===== src/rtl/alu_operand_stage.sv =====
// Decode/issue stage ahead of the integer ALU: resolves forwarded source operands,
// selects immediates, derives funct3/invert and registers one valid/ready slot.
module alu_operand_stage #(
  parameter int XLEN = 32
) (
  input  logic            clk,
  input  logic            rst_n,
  input  logic            in_valid,
  output logic            in_ready,
  input  logic [31:0]     in_instr,
  input  logic [XLEN-1:0] in_pc,
  output logic [4:0]      rs1_addr,
  output logic [4:0]      rs2_addr,
  input  logic [XLEN-1:0] rs1_data,
  input  logic [XLEN-1:0] rs2_data,
  input  logic            fwd_ex_valid,
  input  logic [4:0]      fwd_ex_rd,
  input  logic [XLEN-1:0] fwd_ex_data,
  input  logic            fwd_wb_valid,
  input  logic [4:0]      fwd_wb_rd,
  input  logic [XLEN-1:0] fwd_wb_data,
  input  logic            flush,
  output logic            out_valid,
  input  logic            out_ready,
  output logic [2:0]      out_funct3,
  output logic            out_invert,
  output logic [XLEN-1:0] out_operand_1,
  output logic [XLEN-1:0] out_operand_2,
  output logic [4:0]      out_rd,
  output logic            out_illegal
);

  localparam logic [6:0] OPC_OP     = 7'b0110011;
  localparam logic [6:0] OPC_OP_IMM = 7'b0010011;
  localparam logic [6:0] OPC_LUI    = 7'b0110111;
  localparam logic [6:0] OPC_AUIPC  = 7'b0010111;

  // A matching forward implies rs != 0, so an rd==0 forward can never win.
  function automatic logic [XLEN-1:0] resolve_src(
    input logic [4:0]      rs,
    input logic [XLEN-1:0] rf_data,
    input logic            ex_v,
    input logic [4:0]      ex_rd,
    input logic [XLEN-1:0] ex_data,
    input logic            wb_v,
    input logic [4:0]      wb_rd,
    input logic [XLEN-1:0] wb_data
  );
    if (rs == 5'd0)                     return '0;
    else if (ex_v && (ex_rd == rs))     return ex_data;
    else if (wb_v && (wb_rd == rs))     return wb_data;
    else                                return rf_data;
  endfunction

  function automatic logic [XLEN-1:0] sext_i_imm(input logic [31:0] instr);
    logic signed [11:0] imm;
    imm = instr[31:20];
    return XLEN'(imm);
  endfunction

  function automatic logic [XLEN-1:0] sext_u_imm(input logic [31:0] instr);
    logic signed [31:0] imm;
    imm = {instr[31:12], 12'b0};
    return XLEN'(imm);
  endfunction

  logic            valid_q, valid_d;
  logic [2:0]      funct3_q, funct3_d;
  logic            invert_q, invert_d;
  logic [XLEN-1:0] op1_q, op1_d;
  logic [XLEN-1:0] op2_q, op2_d;
  logic [4:0]      rd_q, rd_d;
  logic            illegal_q, illegal_d;

  logic [6:0]      opcode;
  logic [2:0]      f3;
  logic [XLEN-1:0] src1, src2;
  logic            capture;

  assign rs1_addr = in_instr[19:15];
  assign rs2_addr = in_instr[24:20];
  assign opcode   = in_instr[6:0];
  assign f3       = in_instr[14:12];

  assign src1 = resolve_src(rs1_addr, rs1_data, fwd_ex_valid, fwd_ex_rd, fwd_ex_data,
                            fwd_wb_valid, fwd_wb_rd, fwd_wb_data);
  assign src2 = resolve_src(rs2_addr, rs2_data, fwd_ex_valid, fwd_ex_rd, fwd_ex_data,
                            fwd_wb_valid, fwd_wb_rd, fwd_wb_data);

  assign in_ready = !valid_q || out_ready;
  assign capture  = in_valid && in_ready && !flush;

  always_comb begin
    funct3_d  = 3'b000;
    invert_d  = 1'b0;
    op1_d     = '0;
    op2_d     = '0;
    rd_d      = 5'd0;
    illegal_d = 1'b0;
    unique case (opcode)
      OPC_OP: begin
        funct3_d = f3;
        invert_d = ((f3 == 3'b000) || (f3 == 3'b101)) ? in_instr[30] : 1'b0;
        op1_d    = src1;
        op2_d    = src2;
        rd_d     = in_instr[11:7];
      end
      OPC_OP_IMM: begin
        // No SUBI: bit 30 only selects arithmetic right shift; the ALU masks the shamt.
        funct3_d = f3;
        invert_d = (f3 == 3'b101) ? in_instr[30] : 1'b0;
        op1_d    = src1;
        op2_d    = sext_i_imm(in_instr);
        rd_d     = in_instr[11:7];
      end
      OPC_LUI: begin
        op2_d = sext_u_imm(in_instr);
        rd_d  = in_instr[11:7];
      end
      OPC_AUIPC: begin
        op1_d = in_pc;
        op2_d = sext_u_imm(in_instr);
        rd_d  = in_instr[11:7];
      end
      default: illegal_d = 1'b1;
    endcase
  end

  // Flush beats capture and hold; a drained slot with no capture empties.
  always_comb begin
    valid_d = valid_q;
    if (flush)             valid_d = 1'b0;
    else if (capture)      valid_d = 1'b1;
    else if (out_ready)    valid_d = 1'b0;
  end

  always_ff @(posedge clk or negedge rst_n) begin
    if (!rst_n) begin
      valid_q   <= 1'b0;
      funct3_q  <= 3'b000;
      invert_q  <= 1'b0;
      op1_q     <= '0;
      op2_q     <= '0;
      rd_q      <= 5'd0;
      illegal_q <= 1'b0;
    end else begin
      valid_q <= valid_d;
      if (capture) begin
        funct3_q  <= funct3_d;
        invert_q  <= invert_d;
        op1_q     <= op1_d;
        op2_q     <= op2_d;
        rd_q      <= rd_d;
        illegal_q <= illegal_d;
      end
    end
  end

  assign out_valid     = valid_q;
  assign out_funct3    = funct3_q;
  assign out_invert    = invert_q;
  assign out_operand_1 = op1_q;
  assign out_operand_2 = op2_q;
  assign out_rd        = rd_q;
  assign out_illegal   = illegal_q;

endmodule


===== config.mk =====
export PLATFORM = ihp-sg13g2
export DESIGN_NAME = alu_operand_stage
export DESIGN_NICKNAME = d
export VERILOG_FILES = /design/src/rtl/alu_operand_stage.sv
export SDC_FILE = /design/constraint.sdc
export NUM_CORES = 1
export LEC_CHECK = 0
export BUFFER_PORTS_ARGS = -buffer_cell sg13g2_buf_2
export CAP_MARGIN = 20
export CORE_ASPECT_RATIO = 1.75
export CORE_UTILIZATION = 52
export DETAILED_ROUTE_END_ITERATION = 6
export GPL_ROUTABILITY_DRIVEN = 1
export PLACE_DENSITY = 0.88
export SYNTH_ARGS = -nofsm -noshare
export SYNTH_HDL_FRONTEND = slang
export SYNTH_SLANG_ARGS = --single-unit

===== constraint.sdc =====
create_clock -name clk -period 3.84 [get_ports clk]
set_clock_uncertainty 0.2 [all_clocks]
set_input_delay 0.576 -clock clk [delete_from_list [all_inputs] [get_ports clk]]
set_output_delay 0.576 -clock clk [all_outputs]
set_load 0.01 [all_outputs]

==> results of run 1 <==
==> path summary, 6_finish.rpt <==
kind	from	endpoint	slack [ns]
setup / recovery	in_instr[15]	out_operand_1[27]	1.60
hold / removal	out_illegal	out_illegal	0.1
setup reg to reg	out_valid	out_operand_1[26]	1.79
hold reg to reg	out_illegal	out_illegal	0.1
max in group asynchronous	rst_n	out_operand_2[15]	2.28
min in group asynchronous	rst_n	out_operand_1[11]	0.34
==> registers in the layout, summed over array words and instances, names as in the netlist <==
name	flops
out_invert	1
out_illegal	1
out_rd	5
out_valid	1
out_funct3	3
out_operand_1	32
out_operand_2	32
==> routing by layer <==
metal,GRT usage [%],share of wire (%),vias to the layer above
Metal3,21.9,41,607
Metal2,40.6,46,3153
Metal5,0.168,0.47,-
Metal1,-,-,3051
Metal4,2.14,13,18
==> metrics by stage <==
| step | setup slack [ns] | hold slack, ns |
|---|---|---|
| 2_1_floorplan | 2.03 | 0.0951 |
| 3_3_place_gp | 1.47 | 0.0802 |
| 3_5_place_dp | 1.34 | 0.0881 |
| 4_1_cts | 1.64 | 0.0973 |
| 5_1_grt | 1.47 | 0.121 |
| 6_report | 1.60 | 0.0985 |
==> cells in the mapped netlist, types with 3 or more instances <==
| library cell | count | share of area [%] |
|---|---|---|
| a221oi_1 | 103 | 16 |
| o21ai_1 | 89 | 8.5 |
| and2_1 | 83 | 7.9 |
| dfrbpq_1 | 75 | 39 |
| a22oi_1 | 52 | 5.9 |
| buf_1 | 44 | 3.4 |
| inv_1 | 33 | 1.9 |
| a21oi_1 | 23 | 2.2 |
| buf_2 | 21 | 2.0 |
| nand3b_1 | 20 | 2.7 |
| buf_4 | 12 | 1.8 |
| xor2_1 | 12 | 1.8 |
| buf_8 | 8 | 2.0 |
| xnor2_1 | 8 | 1.2 |
| nor2b_1 | 6 | 0.57 |
| nand2_1 | 5 | 0.38 |
| nor4_1 | 4 | 0.46 |
| nor4_2 | 3 | 0.69 |
==> kinds of logic after synthesis <==
kind of cell           Yosys count  synth area share (%)
buffers and inverters          118                  11.1
AO/OA/AOI/OAI                  269                  32.6
flip-flops                      75                  38.7
XOR/XNOR                        20                  3.06
AND/OR/NAND/NOR                136                  14.6
==> layout make-up <==
class	instances	area [um^2]	share of cell area (%)
clock inverter	5	27.2	0.213
timing repair buffer	387	3340	26.2
multi-input combinational	425	4780	37.5
inverter	33	180	1.41
clock buffer	17	749	5.88
sequential	75	3670	28.8
==> report_power, final <==
group          internal (mW)  switching [mW]  total (mW)
clock network          0.626           0.267       0.894
registers               1.10          0.0138        1.12
logic                  0.141           0.161       0.302
==> tightest hold or removal path, cell delays in order (launching register included) <==
cell and delay, ns:
dfrbpq_1 0.17, inv_1 0.04, a21oi_1 0.05
==> PnR_summary.wiki, run 1 <==
{| class="wikitable"
! Metric !! Value
|-
| Result of the run || finished, violations left
|-
| Violations in the final reports || fanout limit
|-
| Die Area || between 0.02 and 0.03 mm^2
|-
| Largest delay share family, worst path || buffers and inverters
|-
| Maximum VDD drop || ~0.0036 V
|-
| Metal4 Routed Length || 4360 um
|-
| Number of endpoints with negative hold slack in the final report || 0
|-
| Fraction of layout cells with a size suffix above 1 || ~34%
|-
| Tapcells || 0
|-
| CTS-repair resized insts || 0
|-
| Via density || 7.25
|-
| CP peak stage delay || 0.29 ns
|-
| Filler cell count || about 870
|-
| Number of I/O port buffers || 294
|-
| Metal2 routed wirelength after detailed routing || 15,700 um
|-
| Element type at the critical path end || flop
|-
| Vias in the first global route || about 6,700
|-
| Minimum clock period || around 2.2 ns
|-
| Count of routing violations after the opening detailed-route iteration || between 600 and 700
|-
| Critical-path top delay cell || nand2_1
|-
| Synth unique cells || 30
|-
| Stages on worst setup path || 9
|-
| Post-layout util || between 70% and 80%
|-
| Clock buffer count from CTS || 17
|-
| Count of state elements after synthesis || 75
|-
| Leakage || 398 nW
|-
| Final setup vio count || 0
|-
| Hold/Removal Path Class || reg2reg
|-
| FP Rows || 46
|-
| Leading cell type in the layout, fill and taps excluded || buf_2
|-
| First-pass GRT wire length || about 50,000 um
|-
| Arr. time, crit path || roughly 2.2 ns
|-
| Number of cells traversed by the worst register-to-register path || 10
|-
| Detailed Place HPWL || around 29,000 um
|-
| Layout Cell Area excl Fill || between 0.01 and 0.015 mm^2
|-
| Required time at the endpoint of the critical path || approximately 3.8 ns
|-
| Worst Setup Start Kind || primary input
|-
| Average instance area after synthesis || around 15 um^2
|-
| CTS tree || done
|-
| Sum of overflow across all layers after global routing || 0
|-
| DRC violations left || 0
|-
| Tcrit/Tclk final || a little under 60%
|-
| Slew margin rel. || 81.0%
|-
| Non-filler instance count after layout || 942
|-
| Setup Total Neg Slack || 0 ns
|-
| Clock-pin slew on the worst setup and hold paths || ~0.030 ns
|-
| Maximum clock frequency || 0.446 GHz
|-
| CTS Root Cell || buf_8
|-
| Setup CP Type || in2reg
|-
| Antenna cells || 0
|-
| Placed Instance Area || 0.0120 mm^2
|-
| Final Power || 2.31 mW
|-
| Count of buffers added by post-CTS timing repair for setup || 0
|-
| Sum of buffers and inverters on the critical path || 4
|-
| Die Span X || about 140 um
|-
| Post-detailed-routing wire length || roughly 34,000 um
|-
| Maximum number of pins on one net before global-route repair || 17
|-
| Total nets after synthesis || approximately 830
|-
| Total via count in the routed design || about 6,800
|-
| Number of buffers on the longest clock path || 2
|-
| Number of H-tree levels || 4
|-
| Pins over their fanout limit || 1
|-
| First-pass DRT Iterations || 5
|-
| Setup repair after global routing missed its margin || false
|-
| Critical Path, Cell by Cell || buf_2 -> xor2_1 -> nor4_1 -> nand2_1 -> buf_1 -> buf_1 -> buf_1 -> o21ai_1 -> o21ai_1
|-
| Metal3 layer wire length in the routed design || 14,000 um
|-
| I/O pin count || 295
|-
| Count of cells along the worst hold path || 2
|-
| Most instantiated flip-flop cell in the synthesis netlist || dfrbpq_1
|-
| Source-to-sink clock delay at the later pin of the worst-skew pair || between 0.2 and 0.3 ns
|-
| Top library cells by usage in the layout, fill and taps aside || buf_2 (294), a221oi_1 (103), buf_1 (93)
|-
| Detail-routed net length per standard cell || between 30 and 40 um
|-
| Post-synthesis to final-layout area growth || 34.2%
|-
| Most prevalent standard cell on the critical path || buf_1
|-
| Number of pins with negative max-slew slack in the final report || 0
|-
| Largest fanout of any net on the critical path || 8
|-
| Core Footprint || about 0.018 mm^2
|-
| Net count, final || between 1,000 and 1,500
|-
| Power density over the cells || between 150 and 200 mW/mm^2
|-
| Weighted congestion at the end of routability-driven global placement || 0.616
|-
| Synthesized instance count || about 600
|-
| Initial antenna violation count || 0
|-
| Clock sink count || 75
|-
| Warnings from Yosys || 1
|-
| Die outline height || 214 um
|-
| CTS hold repair buffers || 0
|-
| Worst-Margin Slew || roughly 0.48 ns
|-
| Global-route usage over all layers || between 10% and 20%
|-
| Total standard cell area after synthesis || between 0.009 and 0.01 mm^2
|-
| Initial Util || approximately 54%
|-
| Max-capacitance violation count || 0
|-
| Instance count after placement with tap cells included || 920
|-
| ANT nets after route || 0
|-
| Sequential-to-total area share from yosys stat || between 30% and 40%
|}
Power figures use the tool's default switching activity.
==> inputs of run 2 (changes only) <==
CORE_UTILIZATION = 49   (was 52)
PLACE_DENSITY = 0.83   (was 0.88)
clock period = 2.1 ns   (was 3.84 ns; I/O delays follow)
==> run 2 against run 1 <==
Core utilization fell by 3.3 points. Total power grew 83%. Die area up 4.8%. Non-clock buffer count increased by 23. The run still ends with fanout limit unresolved. Critical path depth did not move. Sequential cell count stayed put. Via count decreased by 7.5%.
==> PnR_summary.wiki, run 2 (same netlist as run 1, synthesis figures left out) <==
{| class="wikitable"
! Metric !! Value
|-
| Result of the run || finished, violations left
|-
| Violations in the final reports || fanout limit
|-
| Hold/Removal Path Class || in2reg
|-
| Number of I/O port buffers || 294 (unchanged)
|-
| Maximum VDD drop || 0.00509 V (+40%)
|-
| Fraction of layout cells with a size suffix above 1 || 34.4% (+0.75 points)
|-
| Start of the worst register-to-register path || out_valid
|-
| Initial Util || 50.1% (-3.7 points)
|-
| Post-synthesis to final-layout area growth || 37.4%
|-
| Final setup vio count || 0 (unchanged)
|-
| Tcrit/Tclk final || between 80 and 90%
|-
| Count of routing violations after the opening detailed-route iteration || 560 (-18%)
|-
| Area of the multi-input gates || 0.00478 mm^2 (unchanged)
|-
| Power density over the cells || 325 mW/mm^2 (+79%)
|-
| I/O pin count || 295 (unchanged)
|-
| Global-route usage over all layers || 14.2% (-1.3 points)
|-
| Minimum clock period || ~1.8 ns
|-
| Setup repair after global routing missed its margin || false
|-
| Instance count after placement with tap cells included || 935 (+1.6%)
|-
| Maximum number of pins on one net before global-route repair || 17 (unchanged)
|-
| HP Start || in_instr[13]
|-
| Top library cells by usage in the layout, fill and taps aside || buf_2 (305), a221oi_1 (103), buf_1 (94)
|-
| FP Rows || 48 (+4.3%)
|-
| Setup Total Neg Slack || 0 ns (unchanged)
|-
| Detailed Place HPWL || 27,600 um (-4.4%)
|-
| P_int || 3.43 mW (+84%)
|-
| First-pass DRT Iterations || 5 (unchanged)
|-
| Core Footprint || 0.0190 mm^2 (+7.3%)
|-
| DRC violations left || 0 (unchanged)
|-
| Worst Setup Start Kind || primary input
|-
| Most prevalent standard cell on the critical path || buf_1
|-
| Antenna cells || 0 (unchanged)
|-
| Number of cells traversed by the worst register-to-register path || 7 (-3)
|-
| Net count, final || 1,171 (+2.0%)
|-
| Via density || 6.55 (-9.7%)
|-
| CTS Root Cell || buf_8
|-
| Slew margin rel. || 83.2% (+2.2 points)
|-
| Number of endpoints with negative hold slack in the final report || 0 (unchanged)
|-
| Number of H-tree levels || 4 (unchanged)
|-
| Largest fanout of any net on the critical path || 8 (unchanged)
|-
| Sum of overflow across all layers after global routing || 0 (unchanged)
|-
| Non-filler instance count after layout || 965 (+2.4%)
|-
| Arr. time, crit path || 1.82 ns (-0.39 ns)
|-
| Filler cell count || 994 (+15%)
|-
| Number of buffers on the longest clock path || 2 (unchanged)
|-
| Worst-Margin Slew || 0.420 ns (-0.0552 ns)
|-
| Source-to-sink clock delay at the later pin of the worst-skew pair || 0.30 ns (about the same)
|-
| Die Span X || 140 um (+2.2%)
|-
| Maximum clock frequency || between 0.5 and 0.6 GHz
|-
| Hold EP || out_funct3[1]
|-
| Die Area || 0.0308 mm^2 (+4.8%)
|-
| R2r endpoint || out_operand_2[9]
|-
| Number of pins with negative max-slew slack in the final report || 0 (unchanged)
|-
| Total via count in the routed design || 6,317 (-7.5%)
|-
| Detail-routed net length per standard cell || 33.9 um (-6.8%)
|-
| Sequential share of power || 48.2% (about the same)
|-
| Setup CP Type || in2reg
|-
| Critical Path, Cell by Cell || dlygate4sd3_1 -> buf_2 -> nor2b_1 -> nand2_1 -> buf_1 -> buf_1 -> buf_1 -> a22oi_1 -> o21ai_1
|-
| Flip-flop and latch area || 0.00367 mm^2 (unchanged)
|-
| Post-detailed-routing wire length || 32,700 um (-4.5%)
|-
| Die outline height || 219 um (+2.5%)
|-
| Clock-pin slew on the worst setup and hold paths || 0.03 ns (about the same)
|-
| CP peak stage delay || 0.36 ns (+0.07 ns)
|-
| Initial antenna violation count || 0 (unchanged)
|-
| Max-capacitance violation count || 0 (unchanged)
|-
| Element type at the critical path end || flop
|-
| Net load switching power || 0.808 mW (+82%)
|-
| Proportion of power drawn by combinational gates || 13.0% (about the same)
|-
| Clock sink count || 75 (unchanged)
|-
| Leakage || 456 nW (+15%)
|-
| Clock network fraction of total power || 38.8% (+0.2 points)
|-
| Pins over their fanout limit || 1 (unchanged)
|-
| CTS tree || done
|-
| Switching share of total power || 19.0% (-0.089 points)
|-
| Weighted congestion at the end of routability-driven global placement || 0.598 (-3.0%)
|-
| Leading cell type in the layout, fill and taps excluded || buf_2
|-
| Critical-path top delay cell || dlygate4sd3_1
|-
| Vias in the first global route || 6,365 (-4.5%)
|-
| Count of cells along the worst hold path || 3 (+1)
|-
| Worst reg-to-reg setup slack || 0.50 ns (-1.29 ns)
|-
| First-pass GRT wire length || 47,500 um (-4.6%)
|-
| Required time at the endpoint of the critical path || 2.07 ns (-1.74 ns)
|-
| ANT nets after route || 0 (unchanged)
|-
| Clock buffer count from CTS || 17 (unchanged)
|-
| Tapcells || 0 (unchanged)
|}
-- run 2: routing by layer --
metal	routed length, um	part of all wire [%]	up-vias	track usage, %
Metal1	-	-	3095	-
Metal2	16600	51	2893	37.4
Metal3	13500	41	329	20.5
Metal4	2530	7.7	0	0.909
Metal5	0	0	-	0
-- run 2: worst max-delay path by stage --
stage | depth (start not counted) | slack, ns | endpoint | startpoint
global placement | 7 | 0.13 | out_operand_1[31] | in_valid
finish | 9 | 0.26 | out_operand_2[9] | flush
global route | 9 | 0.14 | out_operand_2[7] | flush
detailed placement | 7 | 0.14 | out_operand_1[31] | in_valid
floorplan | 8 | 0.55 | out_operand_2[14] | in_instr[22]
CTS | 8 | 0.07 | out_operand_1[24] | flush
-- run 2: cell type report --
| type | instances | share of cell area, % |
|---|---|---|
| Sequential cell | 75 | 28.1 |
| Multi-Input combinational cell | 425 | 36.6 |
| Clock inverter | 5 | 0.208 |
| Inverter | 33 | 1.38 |
| Timing Repair Buffer | 410 | 27.9 |
| Clock buffer | 17 | 5.74 |
-- run 2: timing repair --
item	CTS	global route
endpoints found under the setup margin	0	20
setup buffers	0	1
resized for setup	0	0
hold endpoints to repair	5	1
hold buffers	6	1
-- run 2: worst max-delay path: cells and delay by family --
| kind | cells | cell delay, ns |
|---|---|---|
| AOI/OAI and AO/OA | 2 | 0.22 |
| buffers and inverters | 5 | 1.00 |
| and+or+nand+nor | 2 | 0.28 |
-- run 2: power groups by stage --
| stage | Clock, mW | Sequential, mW | Combinational, mW |
|---|---|---|---|
| after global routing | 1.71 | 2.05 | 0.600 |
| after CTS | 1.66 | 2.04 | 0.548 |
| after detailed placement | 0 | 2.06 | 0.537 |
| final | 1.64 | 2.04 | 0.553 |
| after floorplan | 0 | 2.07 | 0.231 |
| after global placement | 0 | 2.06 | 0.531 |
-- run 2: per-stage QoR --
step           setup WS, ns  utilization (%)  power (mW)  hold slack (ns)  instance area [um^2]
2_1_floorplan         0.554                -        2.30           0.0951                  9500
4_1_cts              0.0736             68.6        4.25           0.0109                 13000
6_report              0.258             68.8        4.24           0.0374                 13100
3_3_place_gp          0.134             64.0        2.59           0.0799                 12100
5_1_grt               0.140             68.8        4.36           0.0227                 13100
3_5_place_dp          0.142             64.0        2.60           0.0869                 12100
==> inputs of run 3 (changes only) <==
CORE_MARGIN = 20   (was default)
clock period = 1.8 ns   (was 2.1 ns; I/O delays follow)
==> run 3 against run 2 <==
The flow still finishes with violations (fanout limit). Clock-buffer cell count stayed put. Routed wire length is 5.8% higher. Worst setup slack worse by 0.21 ns. Register-to-register slack worse by 0.27 ns. Critical path depth is 1 higher.
==> PnR_summary.wiki, run 3 (same netlist as run 1, synthesis figures left out) <==
{| class="wikitable"
! Metric !! Value
|-
| Result of the run || finished, violations left
|-
| Violations in the final reports || fanout limit
|-
| Setup repair after global routing missed its margin || false
|-
| Tcrit/Tclk final || between 90% and 100%
|-
| Final WS setup || 0.0485 ns (-0.210 ns)
|-
| Filler cell count || 1,005 (+1.1%)
|-
| First-pass DRT Iterations || 5 (unchanged)
|-
| Largest delay share family, worst path || buffers and inverters
|-
| Sum of overflow across all layers after global routing || 0 (unchanged)
|-
| Initial antenna violation count || 0 (unchanged)
|-
| Setup CP Type || in2reg
|-
| Tapcells || 0 (unchanged)
|-
| Sequential share of power || 47.8% (-0.4 points)
|-
| Source-to-sink clock delay at the later pin of the worst-skew pair || 0.29 ns (about the same)
|-
| Critical-path top delay cell || dlygate4sd3_1
|-
| Antenna cells || 0 (unchanged)
|-
| Leading cell type in the layout, fill and taps excluded || buf_2
|-
| Net load switching power || 0.954 mW (+18%)
|-
| Sum of buffers and inverters on the critical path || 5 (unchanged)
|-
| Maximum clock frequency || 0.571 GHz
|-
| Worst Hold Margin || 0.0204 ns (-0.0169 ns)
|-
| Proportion of power drawn by combinational gates || 13.8% (+0.8 points)
|-
| Layout Cell Area excl Fill || 0.0135 mm^2 (+3.7%)
|-
| Hold/Removal Path Class || in2reg
|-
| ANT nets after route || 0 (unchanged)
|-
| Initial Util || 50.1% (unchanged)
|-
| Fraction of layout cells with a size suffix above 1 || 35.3% (+0.90 points)
|-
| Final Power || 4.99 mW (+18%)
|-
| Instance count after placement with tap cells included || 960 (+2.7%)
|-
| Number of H-tree levels || 4 (unchanged)
|-
| P_int || 4.03 mW (+17%)
|-
| Detail-routed net length per standard cell || 34.7 um (+2.4%)
|-
| Total via count in the routed design || 6,605 (+4.6%)
|-
| Arr. time, crit path || 1.71 ns (-0.11 ns)
|-
| Placed Instance Area || 0.0125 mm^2 (+3.1%)
|-
| Metal4 Routed Length || 2800 um (+11%)
|-
| Maximum number of pins on one net before global-route repair || 17 (unchanged)
|-
| Post-detailed-routing wire length || 34,600 um (+5.8%)
|-
| Power density over the cells || 368 mW/mm^2 (+13%)
|-
| Core Footprint || 0.0190 mm^2 (unchanged)
|-
| Slew margin rel. || 86.5% (+3.2 points)
|-
| Top library cells by usage in the layout, fill and taps aside || buf_2 (313), a221oi_1 (103), buf_1 (98)
|-
| Clock network fraction of total power || 38.4% (-0.4 points)
|-
| Post-layout util || 71.3% (+2.6 points)
|-
| Largest fanout of any net on the critical path || 8 (unchanged)
|-
| Pins over their fanout limit || 1 (unchanged)
|-
| Weighted congestion at the end of routability-driven global placement || 0.643 (+7.6%)
|-
| I/O pin count || 295 (unchanged)
|-
| Worst-Margin Slew || 0.340 ns (-0.0805 ns)
|-
| Metal2 routed wirelength after detailed routing || 17,300 um (+4.6%)
|-
| First-pass GRT wire length || 50,000 um (+5.2%)
|-
| Number of buffers on the longest clock path || 2 (unchanged)
|-
| Die outline height || 224 um (+2.3%)
|-
| Number of I/O port buffers || 294 (unchanged)
|-
| DRC violations left || 0 (unchanged)
|-
| Vias in the first global route || 6,425 (+0.94%)
|-
| Leakage || 430 nW (-5.8%)
|-
| CTS Root Cell || buf_8
|-
| Setup Total Neg Slack || 0 ns (unchanged)
|-
| Required time at the endpoint of the critical path || 1.76 ns (-0.31 ns)
|-
| Metal3 layer wire length in the routed design || 14,400 um (+6.2%)
|-
| Global-route usage over all layers || 14.2% (+0.014 points)
|-
| Element type at the critical path end || flop
|-
| Clock sink count || 75 (unchanged)
|-
| Detailed Place HPWL || 29,300 um (+6.1%)
|-
| Non-filler instance count after layout || 997 (+3.3%)
|-
| FP Rows || 48 (unchanged)
|-
| Minimum clock period || 1.75 ns
|-
| Via density || 6.62 (+1.2%)
|-
| CP peak stage delay || 0.36 ns (about the same)
|-
| Critical Path, Cell by Cell || dlygate4sd3_1 -> buf_2 -> nor2b_1 -> and2_1 -> buf_2 -> buf_1 -> buf_1 -> and2_1 -> a22oi_1 -> o21ai_1
|-
| Max-capacitance violation count || 0 (unchanged)
|-
| Final setup vio count || 0 (unchanged)
|-
| Number of pins with negative max-slew slack in the final report || 0 (unchanged)
|-
| Maximum VDD drop || 0.0125 V (+150%)
|-
| Number of endpoints with negative hold slack in the final report || 0 (unchanged)
|-
| Net count, final || 1,203 (+2.7%)
|-
| Switching share of total power || 19.1% (+0.093 points)
|-
| Worst Setup Start Kind || primary input
|-
| Clock-pin slew on the worst setup and hold paths || 0.03 ns (about the same)
|-
| Post-synthesis to final-layout area growth || 42.5%
|-
| Place WS || 0.0440 ns (-0.0979 ns)
|-
| Die Area || 0.0326 mm^2 (+5.9%)
|-
| CTS tree || done
|-
| Count of routing violations after the opening detailed-route iteration || 538 (-3.9%)
|-
| Die Span X || 145 um (+3.6%)
|-
| Clock buffer count from CTS || 17 (unchanged)
|}
==> run 3: path summary, 6_finish.rpt <==
check	startpoint	to	slack [ns]	cells past startpoint
max in group asynchronous	rst_n	out_operand_1[13]	0.51	4
worst max register to register	out_valid	out_operand_2[4]	0.23	9
worst min register to register	out_operand_2[11]	out_operand_2[11]	0.10	2
worst max-delay path	flush	out_operand_2[4]	0.05	10
min in group asynchronous	rst_n	out_operand_2[28]	0.36	2
worst min-delay path	fwd_ex_data[22]	out_operand_1[22]	0.02	3
==> run 3: area by class of cell <==
class,count,area [um^2],area share [%]
sequential,75,3670,27.1
inverter,33,180,1.33
timing repair buffer,442,4140,30.5
clock buffer,17,749,5.53
clock inverter,5,27.2,0.201
multi-input combinational,425,4780,35.3
==> run 3: routing by layer <==
| layer | track usage, % | up-vias | part of all wire (%) |
|---|---|---|---|
| Metal5 | 0 | - | 0.10 |
| Metal4 | 1.45 | 4 | 8.1 |
| Metal3 | 20.2 | 395 | 42 |
| Metal2 | 37.4 | 3045 | 50 |
| Metal1 | - | 3161 | - |
==> run 3: power by group through the flow <==
| stage | clock (mW) | sequential (mW) | combinational (mW) |
|---|---|---|---|
| floorplan | 0 | 2.41 | 0.270 |
| global placement | 0 | 2.40 | 0.647 |
| detailed placement | 0 | 2.40 | 0.657 |
| CTS | 1.93 | 2.39 | 0.679 |
| global route | 1.99 | 2.39 | 0.741 |
| finish | 1.91 | 2.39 | 0.689 |
==> run 3: repair_timing <==
action	in CTS	in global routing
resized for setup	0	0
hold buffers	13	2
setup buffers	0	0
endpoints found under the hold margin	14	2
==> run 3: worst reg2reg max path, stage by stage (launching register included) <==
cell      delay, ns
dfrbpq_1       0.18
nand2b_1       0.05
buf_1          0.10
and2_1         0.12
buf_2          0.13
buf_1          0.20
buf_1          0.21
and2_1         0.13
a22oi_1        0.06
o21ai_1        0.06
